File: src/rtl/mod5_nibble_stream.sv
// Purpose : folds a framed MSB-first nibble stream of one-hot mod-5 residues into the residue of the whole number.
// Latency : result register valid exactly 1 cycle after the InLast nibble is accepted.
// Backpr. : InReady = !OutValid || OutReady; a held result blocks input, drain and accept may share a cycle.
//
// Ports:
//   clk, reset        rising-edge clock, synchronous active-high reset
//   InValid/InReady   input handshake for InMod/InLast
//   InMod             one-hot residue of one nibble (bit k => residue k)
//   InLast            marks the least significant (final) nibble of a frame
//   OutValid/OutReady output handshake for the frame result
//   OutMod            one-hot residue of the frame, 5'b00000 when the frame had an error
//   OutCount          nibbles in the frame, saturating at 2**COUNT_W-1
//   OutError          some InMod of the frame was not exactly one-hot
module mod5_nibble_stream #(
    parameter int COUNT_W = 4
) (
    input  logic               clk,
    input  logic               reset,
    input  logic               InValid,
    output logic               InReady,
    input  logic [4:0]         InMod,
    input  logic               InLast,
    output logic               OutValid,
    input  logic               OutReady,
    output logic [4:0]         OutMod,
    output logic [COUNT_W-1:0] OutCount,
    output logic               OutError
);

    typedef enum logic {
        FIRST,
        MID
    } state_t;

    localparam logic [COUNT_W-1:0] CNT_MAX = '1;

    state_t             state, stateNext;
    logic [4:0]         acc, accNext;
    logic [COUNT_W-1:0] cnt, cntNext;
    logic               err, errNext;

    logic               accept;
    logic               legal;
    logic [4:0]         addend;
    logic [4:0]         baseAcc;
    logic [COUNT_W-1:0] baseCnt;
    logic               baseErr;
    logic               publish;

    // Modular addition of one-hot residues: each set bit of a rotates b
    // left by that bit's position, so the sum lands at (i + k) mod 5.
    function automatic logic [4:0] onehotAdd(input logic [4:0] a, input logic [4:0] b);
        logic [4:0] r;
        r = ({5{a[0]}} & b)
          | ({5{a[1]}} & {b[3:0], b[4]})
          | ({5{a[2]}} & {b[2:0], b[4:3]})
          | ({5{a[3]}} & {b[1:0], b[4:2]})
          | ({5{a[4]}} & {b[0],   b[4:1]});
        return r;
    endfunction

    assign InReady = !OutValid || OutReady;

    // Exactly one bit set: nonzero and clearing the lowest set bit leaves nothing.
    assign legal  = (InMod != 5'b00000) && ((InMod & (InMod - 5'd1)) == 5'b00000);
    assign addend = legal ? InMod : 5'b00001;

    always_comb begin
        stateNext = state;
        accNext   = acc;
        cntNext   = cnt;
        errNext   = err;
        publish   = 1'b0;
        accept    = InValid && InReady;

        // The first nibble of a frame starts from a clean accumulator, which
        // lets a new frame begin immediately after a publish without a bubble.
        if (state == FIRST) begin
            baseAcc = 5'b00001;
            baseCnt = '0;
            baseErr = 1'b0;
        end else begin
            baseAcc = acc;
            baseCnt = cnt;
            baseErr = err;
        end

        if (accept) begin
            // 16 == 1 (mod 5): shifting in a nibble is just adding its residue.
            accNext   = onehotAdd(baseAcc, addend);
            cntNext   = (baseCnt == CNT_MAX) ? CNT_MAX : baseCnt + COUNT_W'(1);
            errNext   = baseErr || !legal;
            publish   = InLast;
            stateNext = InLast ? FIRST : MID;
        end
    end

    always_ff @(posedge clk) begin
        if (reset) begin
            state <= FIRST;
        end else begin
            state <= stateNext;
        end
    end

    always_ff @(posedge clk) begin
        if (reset) begin
            acc      <= 5'b00001;
            cnt      <= '0;
            err      <= 1'b0;
            OutValid <= 1'b0;
            OutMod   <= 5'b00001;
            OutCount <= '0;
            OutError <= 1'b0;
        end else begin
            acc <= accNext;
            cnt <= cntNext;
            err <= errNext;
            if (publish) begin
                // A publish wins over a drain in the same cycle: the new
                // result simply replaces the one being consumed.
                OutValid <= 1'b1;
                OutMod   <= errNext ? 5'b00000 : accNext;
                OutCount <= cntNext;
                OutError <= errNext;
            end else if (OutReady) begin
                OutValid <= 1'b0;
            end
        end
    end

endmodule

File: config.mk
export PLATFORM = asap7
export DESIGN_NAME = mod5_nibble_stream
export DESIGN_NICKNAME = d
export VERILOG_FILES = /design/src/rtl/mod5_nibble_stream.sv
export SDC_FILE = /design/constraint.sdc
export NUM_CORES = 1
export LEC_CHECK = 0
export BUFFER_PORTS_ARGS = -buffer_cell BUFx2_ASAP7_75t_R
export CAP_MARGIN = 20
export CORE_MARGIN = 2
export CORE_UTILIZATION = 35
export CORNER = BC
export CTS_CLUSTER_SIZE = 40
export DETAILED_ROUTE_END_ITERATION = 10
export PLACE_DENSITY = 0.58
export SLEW_MARGIN = 20
export SYNTH_ARGS = -nofsm -noshare
export SYNTH_HDL_FRONTEND = slang
export SYNTH_SLANG_ARGS = --single-unit
export TNS_END_PERCENT = 1
File: constraint.sdc
# times in ps, capacitances in fF
create_clock -name clk -period 200 [get_ports clk]
set_input_delay 10 -clock clk [delete_from_list [all_inputs] [get_ports clk]]
set_output_delay 10 -clock clk [all_outputs]
set_load 1 [all_outputs]
==> flow_metrics.env, run 1 <==
export IMPL_fp_dieH_um=11.69
export IMPL_layout_drive_gt1_share_pct=32.80
export IMPL_setup_ws_ps=15.76
export IMPL_reg2reg_depth=7
export IMPL_powerDensity_nw_per_um2=14550
export IMPL_r2r_start="state"
export IMPL_clock_skew_ps=3.521
export IMPL_synth_area_per_cell_um2=0.1263
export IMPL_rsz0062_at_grt="false"
export IMPL_cp_max_fo=11
export IMPL_worstPathArrival_ps=218
export IMPL_yosysWarnings=1
export IMPL_timing_final_crit_share_pct=92.12
export IMPL_hold_viol=0
export IMPL_std_cell_rows=27
export IMPL_cts_sinks=22
export IMPL_ys_async_sr_fraction_pct=0
export IMPL_ir_drop_mv=3.208
export IMPL_grt_usage_pct=3.736
export IMPL_drt_m2_wl_um=181
export IMPL_min_period_ps=184.2
export IMPL_power_leakage_nw=13.22
export IMPL_drt_iter0_drc=49
export IMPL_drc_errors=0
export IMPL_io_pins=22
export IMPL_synth_nets=174
export IMPL_clockBufferDepth=2
export IMPL_outcome="complete, no violations"
export IMPL_antennaDiodeCount=0
export IMPL_slew_viol_final=0
export IMPL_grt_overflow_total=0
export IMPL_gp_congestion=0.5153
export IMPL_timing_critical_path_to_type="flip-flop"
export IMPL_yosys_area_share_xor_xnor_pct=0.7741
export IMPL_stdcell_count=243
export IMPL_vias_per_cell=6.267
export IMPL_synth_ff_type="DFFHQNx1"
export IMPL_dp_cells=235
export IMPL_start_util_pct=37.33
export IMPL_final_common_cell="BUFx2"
export IMPL_firstDrtPassIters=2
export IMPL_hold_path_endpoint="state"
export IMPL_cp_data_required_time_ps=234
export IMPL_m2_usage_pct=8.949
export IMPL_nets=200
export IMPL_syn_inst=164
export IMPL_ys_ff_latch=22
export IMPL_wl_per_cell_um=1.737
export IMPL_grt_max_degree=17
export IMPL_cap_violations=0
export IMPL_clkLatencyLatePin_ps=36
export IMPL_htree_levels=1
export IMPL_use_m3_pct=6.919
export IMPL_min_path_type="primary input to flip-flop"
export IMPL_start_kind="flip-flop"
export IMPL_cts_made_buffers=3
export IMPL_dp_hpwl_um=335.5
export IMPL_final_cell_mix="BUFx2 (28), INVx1 (25), DFFHQNx1 (22)"
export IMPL_clk_pin_slew_ps=28
export IMPL_synth_compound_gate_area_share_pct=29.13
export IMPL_r2r_end="acc[2]"
export IMPL_crit_type="flip-flop to flip-flop"
export IMPL_route_m3_wl_um=194
export IMPL_wirelength_um=422
export IMPL_ant_nets=0
export IMPL_synth_fa_ha_area_share_pct=0
export IMPL_finalPower_w=0.0003456
export IMPL_use_m4_pct=1.168
export IMPL_fmax_mhz=5428
export IMPL_relSlewSlack_pct=82.02
export IMPL_num_vias=1523
export IMPL_yosysSeqAreaShare_pct=30.96
export IMPL_io_buffers=21
export IMPL_yosysUniqueCellTypes=36
export IMPL_synth_comb_area_leader="compound AO/OA/AOI/OAI gates"
export IMPL_hold_depth=3
export IMPL_place_ws_ps=13.06
export IMPL_hp_start="InValid"
export IMPL_setup_viol=0
export IMPL_rrSetupSlack_ps=16
export IMPL_die_area_um2=136.7
export IMPL_die_w_um=11.69
export IMPL_dr_wl_m4_um=33
export IMPL_netlist_area_um2=20.72
export IMPL_syn_to_final_growth_pct=14.64
export IMPL_cts_root_buf="BUFx2"
export IMPL_fin_setup_tns_ps=0
export IMPL_grt_pass1_vias=1418
export IMPL_synth_simple_area_share_pct=27.87
export IMPL_core_um2=55.51
export IMPL_grt_pass1_wl_um=682
export IMPL_cts_tree="done"
export IMPL_worst_pin_slew_ps=57.52
export IMPL_top_usage_layer="M2"
==> logic make-up (layout without fill, tap and decap cells) <==
group,Yosys count,in the layout
and+or+nand+nor,59,59
buffers and inverters,36,61
xor gates and xnor gates,1,1
AOI/OAI and AO/OA,46,46
DFF,22,22
==> critical path, cell delays in order, from the launching register on <==
cell and delay, ps:
DFFHQNx1 43, BUFx3 23, NOR2x1 16, AND4x2 17
OR4x1 31, NAND2x1 12, AND4x1 29, AOI211x1 11
==> state kept, by name, indices dropped and copies added, names as in the netlist <==
signal    cells
OutMod        5
OutError      1
OutValid      1
err           1
acc           5
state         1
cnt           4
OutCount      4
==> synthesized netlist by cell type (4+ instances only) <==
cell / instances / share of area (%)
INVx1: 25 / 5.3
DFFHQNx1: 22 / 31
NAND2x1: 13 / 5.5
AO21x1: 9 / 3.8
AND3x1: 8 / 3.4
NOR2x1: 8 / 3.4
AOI211x1: 7 / 5.9
OA21x2: 7 / 3.4
OR3x1: 6 / 2.5
AND2x2: 5 / 2.1
AND4x1: 5 / 2.5
AND4x2: 4 / 2.3
AO22x1: 4 / 2.5
BUFx3: 4 / 1.7
OR4x1: 4 / 2.0
==> repair_timing <==
action,in CTS,in global routing
setup endpoints to repair,0,0
hold endpoints to repair,9,0
hold buffers,4,0
gates resized for setup,0,0
setup buffers,0,0
==> layout make-up <==
type / instances / area, um2
Inverter: 26 / 1.152
Clock inverter: 1 / 0.07290
Tap cell: 54 / 1.575
Fill cell: 295 / 31.76
Timing Repair Buffer: 31 / 2.347
Multi-Input combinational cell: 106 / 11.97
Sequential cell: 22 / 6.415
Clock buffer: 3 / 0.2187
==> worst max path at each step <==
stage,start,to,slack (ps),cells after the start
CTS,state,acc[2],17,7
detailed placement,state,acc[2],13,7
global placement,InMod[4],OutMod[3],14,7
finish,state,acc[2],16,7
global route,state,acc[2],9,7
floorplan,OutValid,OutMod[2],19,7
==> stage by stage <==
| step | cell area, um2 | hold WS (ps) | utilization [%] |
|---|---|---|---|
| after floorplan | 20.72 | 11.98 | - |
| after CTS | 23.75 | 4.367 | 42.79 |
| after detailed placement | 23.17 | 34.42 | 41.74 |
| after global placement | 23.17 | 34.47 | 41.74 |
| final | 23.75 | 4.961 | 42.79 |
| after global routing | 23.75 | 5.553 | 42.79 |
==> power by group <==
group,internal [W],leakage [nW],switching (W)
logic,0.0000359,9.53,0.0000481
registers,0.000176,3.51,0.00000755
clock network,0.0000234,0.179,0.0000550
total,0.000235,13.2,0.000111
==> layer usage <==
| layer | part of all wire [%] | vias to the layer above |
|---|---|---|
| M1 | - | 626 |
| M2 | 43 | 806 |
| M3 | 46 | 80 |
| M4 | 7.8 | 11 |
| M5 | 2.8 | 0 |
| M6 | 0 | 0 |
| M7 | 0 | - |
Note: power is estimated with default switching activity, not from simulation.
==> run 2, diff against run 1 <==
--- a/config.mk
+++ b/config.mk
@@ -12,7 +12,7 @@
 export CORNER = BC
 export CTS_CLUSTER_SIZE = 40
 export DETAILED_ROUTE_END_ITERATION = 10
-export PLACE_DENSITY = 0.58
+export PLACE_DENSITY = 0.6
 export SLEW_MARGIN = 20
 export SYNTH_ARGS = -nofsm -noshare
 export SYNTH_HDL_FRONTEND = slang
==> constraint.sdc (replaced) <==
# times in ps, capacitances in fF
create_clock -name clk -period 160 [get_ports clk]
set_input_delay 8 -clock clk [delete_from_list [all_inputs] [get_ports clk]]
set_output_delay 8 -clock clk [all_outputs]
set_load 1 [all_outputs]
==> flow_metrics.env, run 2 (same netlist as run 1, synthesis figures left out) <==
export IMPL_std_cell_rows=27
export IMPL_power_leakage_nw=15.85
export IMPL_start_kind="flip-flop"
export IMPL_reg_top3="OutMod (5), acc (5)"
export IMPL_grt_overflow_total=0
export IMPL_io_pins=22
export IMPL_powerDensity_nw_per_um2=17370
export IMPL_grt_max_degree=13
export IMPL_fmax_mhz=5979
export IMPL_hold_depth=3
export IMPL_firstDrtPassIters=3
export IMPL_r2r_start="state"
export IMPL_clock_skew_ps=2.891
export IMPL_clk_pin_slew_ps=28
export IMPL_stdcell_count=271
export IMPL_ir_drop_mv=3.465
export IMPL_clockBufferDepth=2
export IMPL_timing_final_crit_share_pct=104.5
export IMPL_drc_errors=0
export IMPL_outcome="complete, but fails checks"
export IMPL_cts_tree="done"
export IMPL_grt_usage_pct=3.862
export IMPL_cts_root_buf="BUFx2"
export IMPL_relSlewSlack_pct=88.52
export IMPL_syn_to_final_growth_pct=28.08
export IMPL_cts_sinks=22
export IMPL_die_area_um2=136.7
export IMPL_crit_type="flip-flop to flip-flop"
export IMPL_hold_path_endpoint="OutCount[2]"
export IMPL_hp_start="reset"
export IMPL_cp_slowest_cell="DFFHQNx1"
export IMPL_core_um2=55.51
export IMPL_antennaDiodeCount=0
export IMPL_cp_max_fo=4
export IMPL_min_path_type="primary input to flip-flop"
export IMPL_nets=228
export IMPL_dp_hpwl_um=363
export IMPL_slew_viol_final=0
export IMPL_cpPeakStageDelay_ps=49
export IMPL_r2r_end="OutMod[1]"
export IMPL_setup_ws_ps=-7.253
export IMPL_ant_nets=0
export IMPL_cpLargestDelayFamily="simple AND/OR/NAND/NOR gates"
export IMPL_cap_violations=0
export IMPL_crit_start="state"
export IMPL_grt_pass1_vias=1569
export IMPL_violations="setup timing"
export IMPL_rrSetupSlack_ps=-7
export IMPL_final_cell_mix="BUFx3 (30), BUFx2 (29), INVx1 (24)"
export IMPL_wirelength_um=434
export IMPL_htree_levels=1
export IMPL_fin_setup_tns_ps=-31.45
export IMPL_dr_wl_m4_um=37
export IMPL_setup_viol=8
export IMPL_start_util_pct=37.33
export IMPL_min_period_ps=167.3
export IMPL_worst_pin_slew_ps=36.73
export IMPL_wl_per_cell_um=1.601
export IMPL_final_common_cell="BUFx3"
export IMPL_reg2reg_depth=6
export IMPL_timing_critical_path_to_type="flip-flop"
export IMPL_cp_data_required_time_ps=188
export IMPL_crit_buf_inv=1
export IMPL_vias_per_cell=5.893
export IMPL_die_w_um=11.69
export IMPL_route_m3_wl_um=200
export IMPL_layout_drive_gt1_share_pct=42.40
export IMPL_num_vias=1597
export IMPL_grt_pass1_wl_um=704
export IMPL_clkLatencyLatePin_ps=35
export IMPL_drt_m2_wl_um=185
export IMPL_path_cells="INVx2, AND4x1, OR4x1, AND2x2, OA31x2, AO21x1"
export IMPL_io_buffers=21
export IMPL_gp_congestion=0.5304
export IMPL_drt_iter0_drc=14
export IMPL_dp_cells=261
export IMPL_fp_dieH_um=11.69
export IMPL_hold_viol=0
export IMPL_cts_made_buffers=3
export IMPL_rsz0062_at_grt="true"
export IMPL_worstPathArrival_ps=195
export IMPL_whs_ps=0.1786
==> run 2: changes by cell type in the layout (fill, tap and decap cells not counted), sizes merged <==
cell  delta
INV      -1
BUF     +29
==> run 2: worst max path at each step <==
stage                 to  slack, ps  cells past startpoint
5_1_grt        OutMod[1]        -12                      6
2_1_floorplan  OutMod[2]        -17                      7
6_report       OutMod[1]         -7                      6
3_3_place_gp      acc[2]        -10                      6
4_1_cts        OutMod[1]         -7                      6
3_5_place_dp      acc[2]        -13                      6
==> run 2: where the power goes <==
part	leakage (nW)	internal [W]	switching, W
Clock	0.217	0.0000406	0.0000639
Sequential	3.51	0.000219	0.00000826
Combinational	12.1	0.0000630	0.0000659
==> run 2: per-stage QoR <==
| step | setup WS [ps] | instance area, um2 | power, W | util (%) |
|---|---|---|---|---|
| after floorplan | -16.76 | 20.85 | 0.0003233 | - |
| after global placement | -10.26 | 25.69 | 0.0003607 | 46.28 |
| after detailed placement | -12.63 | 25.69 | 0.0003616 | 46.28 |
| after CTS | -6.508 | 26.32 | 0.0004618 | 47.41 |
| after global routing | -11.81 | 26.54 | 0.0004745 | 47.81 |
| final | -7.253 | 26.54 | 0.0004610 | 47.81 |
==> run 2: layer usage <==
metal  vias to the layer above  GRT usage (%)  part of all wire (%)
M1                         682              -                     -
M2                         824          8.865                    43
M3                          83          7.475                    46
M4                           8         0.9632                   8.5
M5                           0          1.409                   2.3
M6                           0              0                     0
M7                           -              0                     0
==> run 2: final cells by class <==
class | count | area [um2]
Clock buffer | 4 | 0.3353
Inverter | 26 | 1.166
Sequential cell | 22 | 6.415
Multi-Input combinational cell | 106 | 12.09
Timing Repair Buffer | 59 | 4.957
Tap cell | 54 | 1.575
Fill cell | 309 | 28.97
==> run 2: what timing repair did <==
item                                    in CTS  in global routing
gates resized for setup                      0                  1
setup buffers                                0                  1
endpoints found under the setup margin       8                 12
pin swaps                                    5                  9
hold buffers                                 4                  1
cloned                                       0                  0
endpoints found under the hold margin        7                  1
==> run 2: worst reg2reg max path, stage delays in order, from the launching register on <==
cell and delay (ps):
DFFHQNx1 49, INVx2 14, AND4x1 28, OR4x1 19, AND2x2 17, OA31x2 20, AO21x1 14
==> run 3, diff against run 2 <==
--- a/config.mk
+++ b/config.mk
@@ -5,6 +5,7 @@
 export SDC_FILE = /design/constraint.sdc
 export NUM_CORES = 1
 export LEC_CHECK = 0
+export ABC_CLOCK_PERIOD_IN_PS = 160
 export BUFFER_PORTS_ARGS = -buffer_cell BUFx2_ASAP7_75t_R
 export CAP_MARGIN = 20
 export CORE_MARGIN = 2
@@ -13,6 +14,8 @@
 export CTS_CLUSTER_SIZE = 40
 export DETAILED_ROUTE_END_ITERATION = 10
 export PLACE_DENSITY = 0.6
+export RECOVER_POWER = 25
+export SETUP_SLACK_MARGIN = 30.0
 export SLEW_MARGIN = 20
 export SYNTH_ARGS = -nofsm -noshare
 export SYNTH_HDL_FRONTEND = slang
==> flow_metrics.env, run 3 (same netlist as run 1, synthesis figures left out) <==
export IMPL_outcome="complete, but fails checks"
export IMPL_violations="setup timing"
export IMPL_grt_pass1_vias=1566
export IMPL_clkLatencyLatePin_ps=36
export IMPL_dr_wl_m4_um=39
export IMPL_final_cell_mix="BUFx3 (30), BUFx2 (28), INVx1 (24)"
export IMPL_relSlewSlack_pct=88.52
export IMPL_firstDrtPassIters=3
export IMPL_timing_final_crit_share_pct=105.2
export IMPL_crit_buf_inv=1
export IMPL_rsz0062_at_grt="true"
export IMPL_io_buffers=21
export IMPL_hold_viol=0
export IMPL_drt_m2_wl_um=186
export IMPL_fp_dieH_um=11.69
export IMPL_fmax_mhz=5939
export IMPL_crit_cells=6
export IMPL_clock_skew_ps=3.273
export IMPL_min_period_ps=168.4
export IMPL_powerDensity_nw_per_um2=17400
export IMPL_antennaDiodeCount=0
export IMPL_start_util_pct=37.33
export IMPL_grt_pass1_wl_um=708
export IMPL_cp_data_required_time_ps=188
export IMPL_reg_top3="OutMod (5), acc (5)"
export IMPL_path_cells="INVx2, AND4x1, OR4x1, AND2x2, OA31x2, AO21x1"
export IMPL_cap_violations=0
export IMPL_setup_viol=9
export IMPL_grt_usage_pct=3.888
export IMPL_clockBufferDepth=2
export IMPL_wl_per_cell_um=1.611
export IMPL_worst_pin_slew_ps=36.74
export IMPL_layout_drive_gt1_share_pct=42.59
export IMPL_worstPathArrival_ps=196
export IMPL_reg2reg_depth=6
export IMPL_ir_drop_mv=3.415
export IMPL_route_m3_wl_um=198
export IMPL_std_cell_rows=27
export IMPL_die_w_um=11.69
export IMPL_fillerInstances=308
export IMPL_nets=227
export IMPL_grt_max_degree=13
export IMPL_drc_errors=0
export IMPL_wirelength_um=435
export IMPL_cpPeakStageDelay_ps=49
export IMPL_cts_tree="done"
export IMPL_num_vias=1612
export IMPL_dp_hpwl_um=363
export IMPL_whs_ps=0.8363
export IMPL_grt_overflow_total=0
export IMPL_io_pins=22
export IMPL_hold_depth=3
export IMPL_drt_iter0_drc=13
export IMPL_cts_made_buffers=3
export IMPL_die_area_um2=136.7
export IMPL_slew_viol_final=0
export IMPL_cp_slowest_cell="DFFHQNx1"
export IMPL_finalPower_w=0.0004608
export IMPL_vias_per_cell=5.970
export IMPL_cpLargestDelayFamily="simple AND/OR/NAND/NOR gates"
export IMPL_setup_ws_ps=-8.384
export IMPL_htree_levels=1
export IMPL_start_kind="flip-flop"
export IMPL_ant_nets=0
export IMPL_power_leakage_nw=15.82
export IMPL_timing_critical_path_to_type="flip-flop"
export IMPL_min_path_type="primary input to flip-flop"
export IMPL_clk_pin_slew_ps=28
export IMPL_cts_sinks=22
export IMPL_cts_root_buf="BUFx2"
export IMPL_crit_type="flip-flop to flip-flop"
export IMPL_core_um2=55.51
export IMPL_syn_to_final_growth_pct=27.80
export IMPL_gp_congestion=0.5304
export IMPL_cp_max_fo=4
export IMPL_final_common_cell="BUFx3"
run 3: cell count changes in the layout (fill, tap and decap cells not counted):
cell / previous run / this run
BUFx2: 29 / 28
AO21x1: 9 / 8
AO21x2: 0 / 1
run 3: power breakdown:
| group | switching (W) | internal (W) |
|---|---|---|
| registers | 0.00000825 | 0.000219 |
| logic | 0.0000658 | 0.0000627 |
| clock network | 0.0000640 | 0.0000406 |
run 3: timing repair:
item,in CTS,in global routing
pin swaps,8,16
endpoints found under the hold margin,7,1
endpoints found under the setup margin,21,22
setup buffers,0,1
gates cloned,0,0
hold buffers,3,1
gates resized for setup,1,1
run 3: layout make-up:
class,count,area (um2),area share (%)
multi-input cells,106,12.10,45.70
flip-flops and latches,22,6.415,24.23
repair buffers,58,4.884,18.45
well taps,54,1.575,5.947
inverters,26,1.166,4.405
clock buffers,4,0.3353,1.267
run 3: worst reg2reg max path, stage delays in order (launching register included):
cell,delay [ps]
DFFHQNx1,49
INVx2,14
AND4x1,28
OR4x1,19
AND2x2,17
OA31x2,20
AO21x1,14
run 3: stage by stage:
stage | TNS (ps) | util (%) | cell area, um2 | cells | setup WS, ps
after floorplan | -91.82 | - | 20.85 | 164 | -16.76
after global placement | -60.30 | 46.28 | 25.69 | 261 | -10.26
after detailed placement | -77.52 | 46.28 | 25.69 | 261 | -12.63
after CTS | -24.45 | 47.31 | 26.26 | 268 | -6.508
after global routing | -74.45 | 47.70 | 26.48 | 270 | -11.81
final | -33.17 | 47.70 | 26.48 | 270 | -8.384
run 3: final timing paths:
kind	startpoint	end	slack, ps
worst max register to register	state	OutMod[1]	-8
worst min-delay path	reset	OutCount[2]	0.8
worst max-delay path	state	OutMod[1]	-8
worst min register to register	OutCount[3]	OutCount[3]	36
run 3: routing by layer:
metal / GRT usage (%) / vias to the layer above / share of wire (%)
M7: 0 / - / 0
M6: 0 / 0 / 0
M5: 1.409 / 0 / 2.3
M4: 0.9632 / 10 / 9.0
M3: 7.453 / 94 / 46
M2: 9.019 / 828 / 43
M1: - / 680 / -
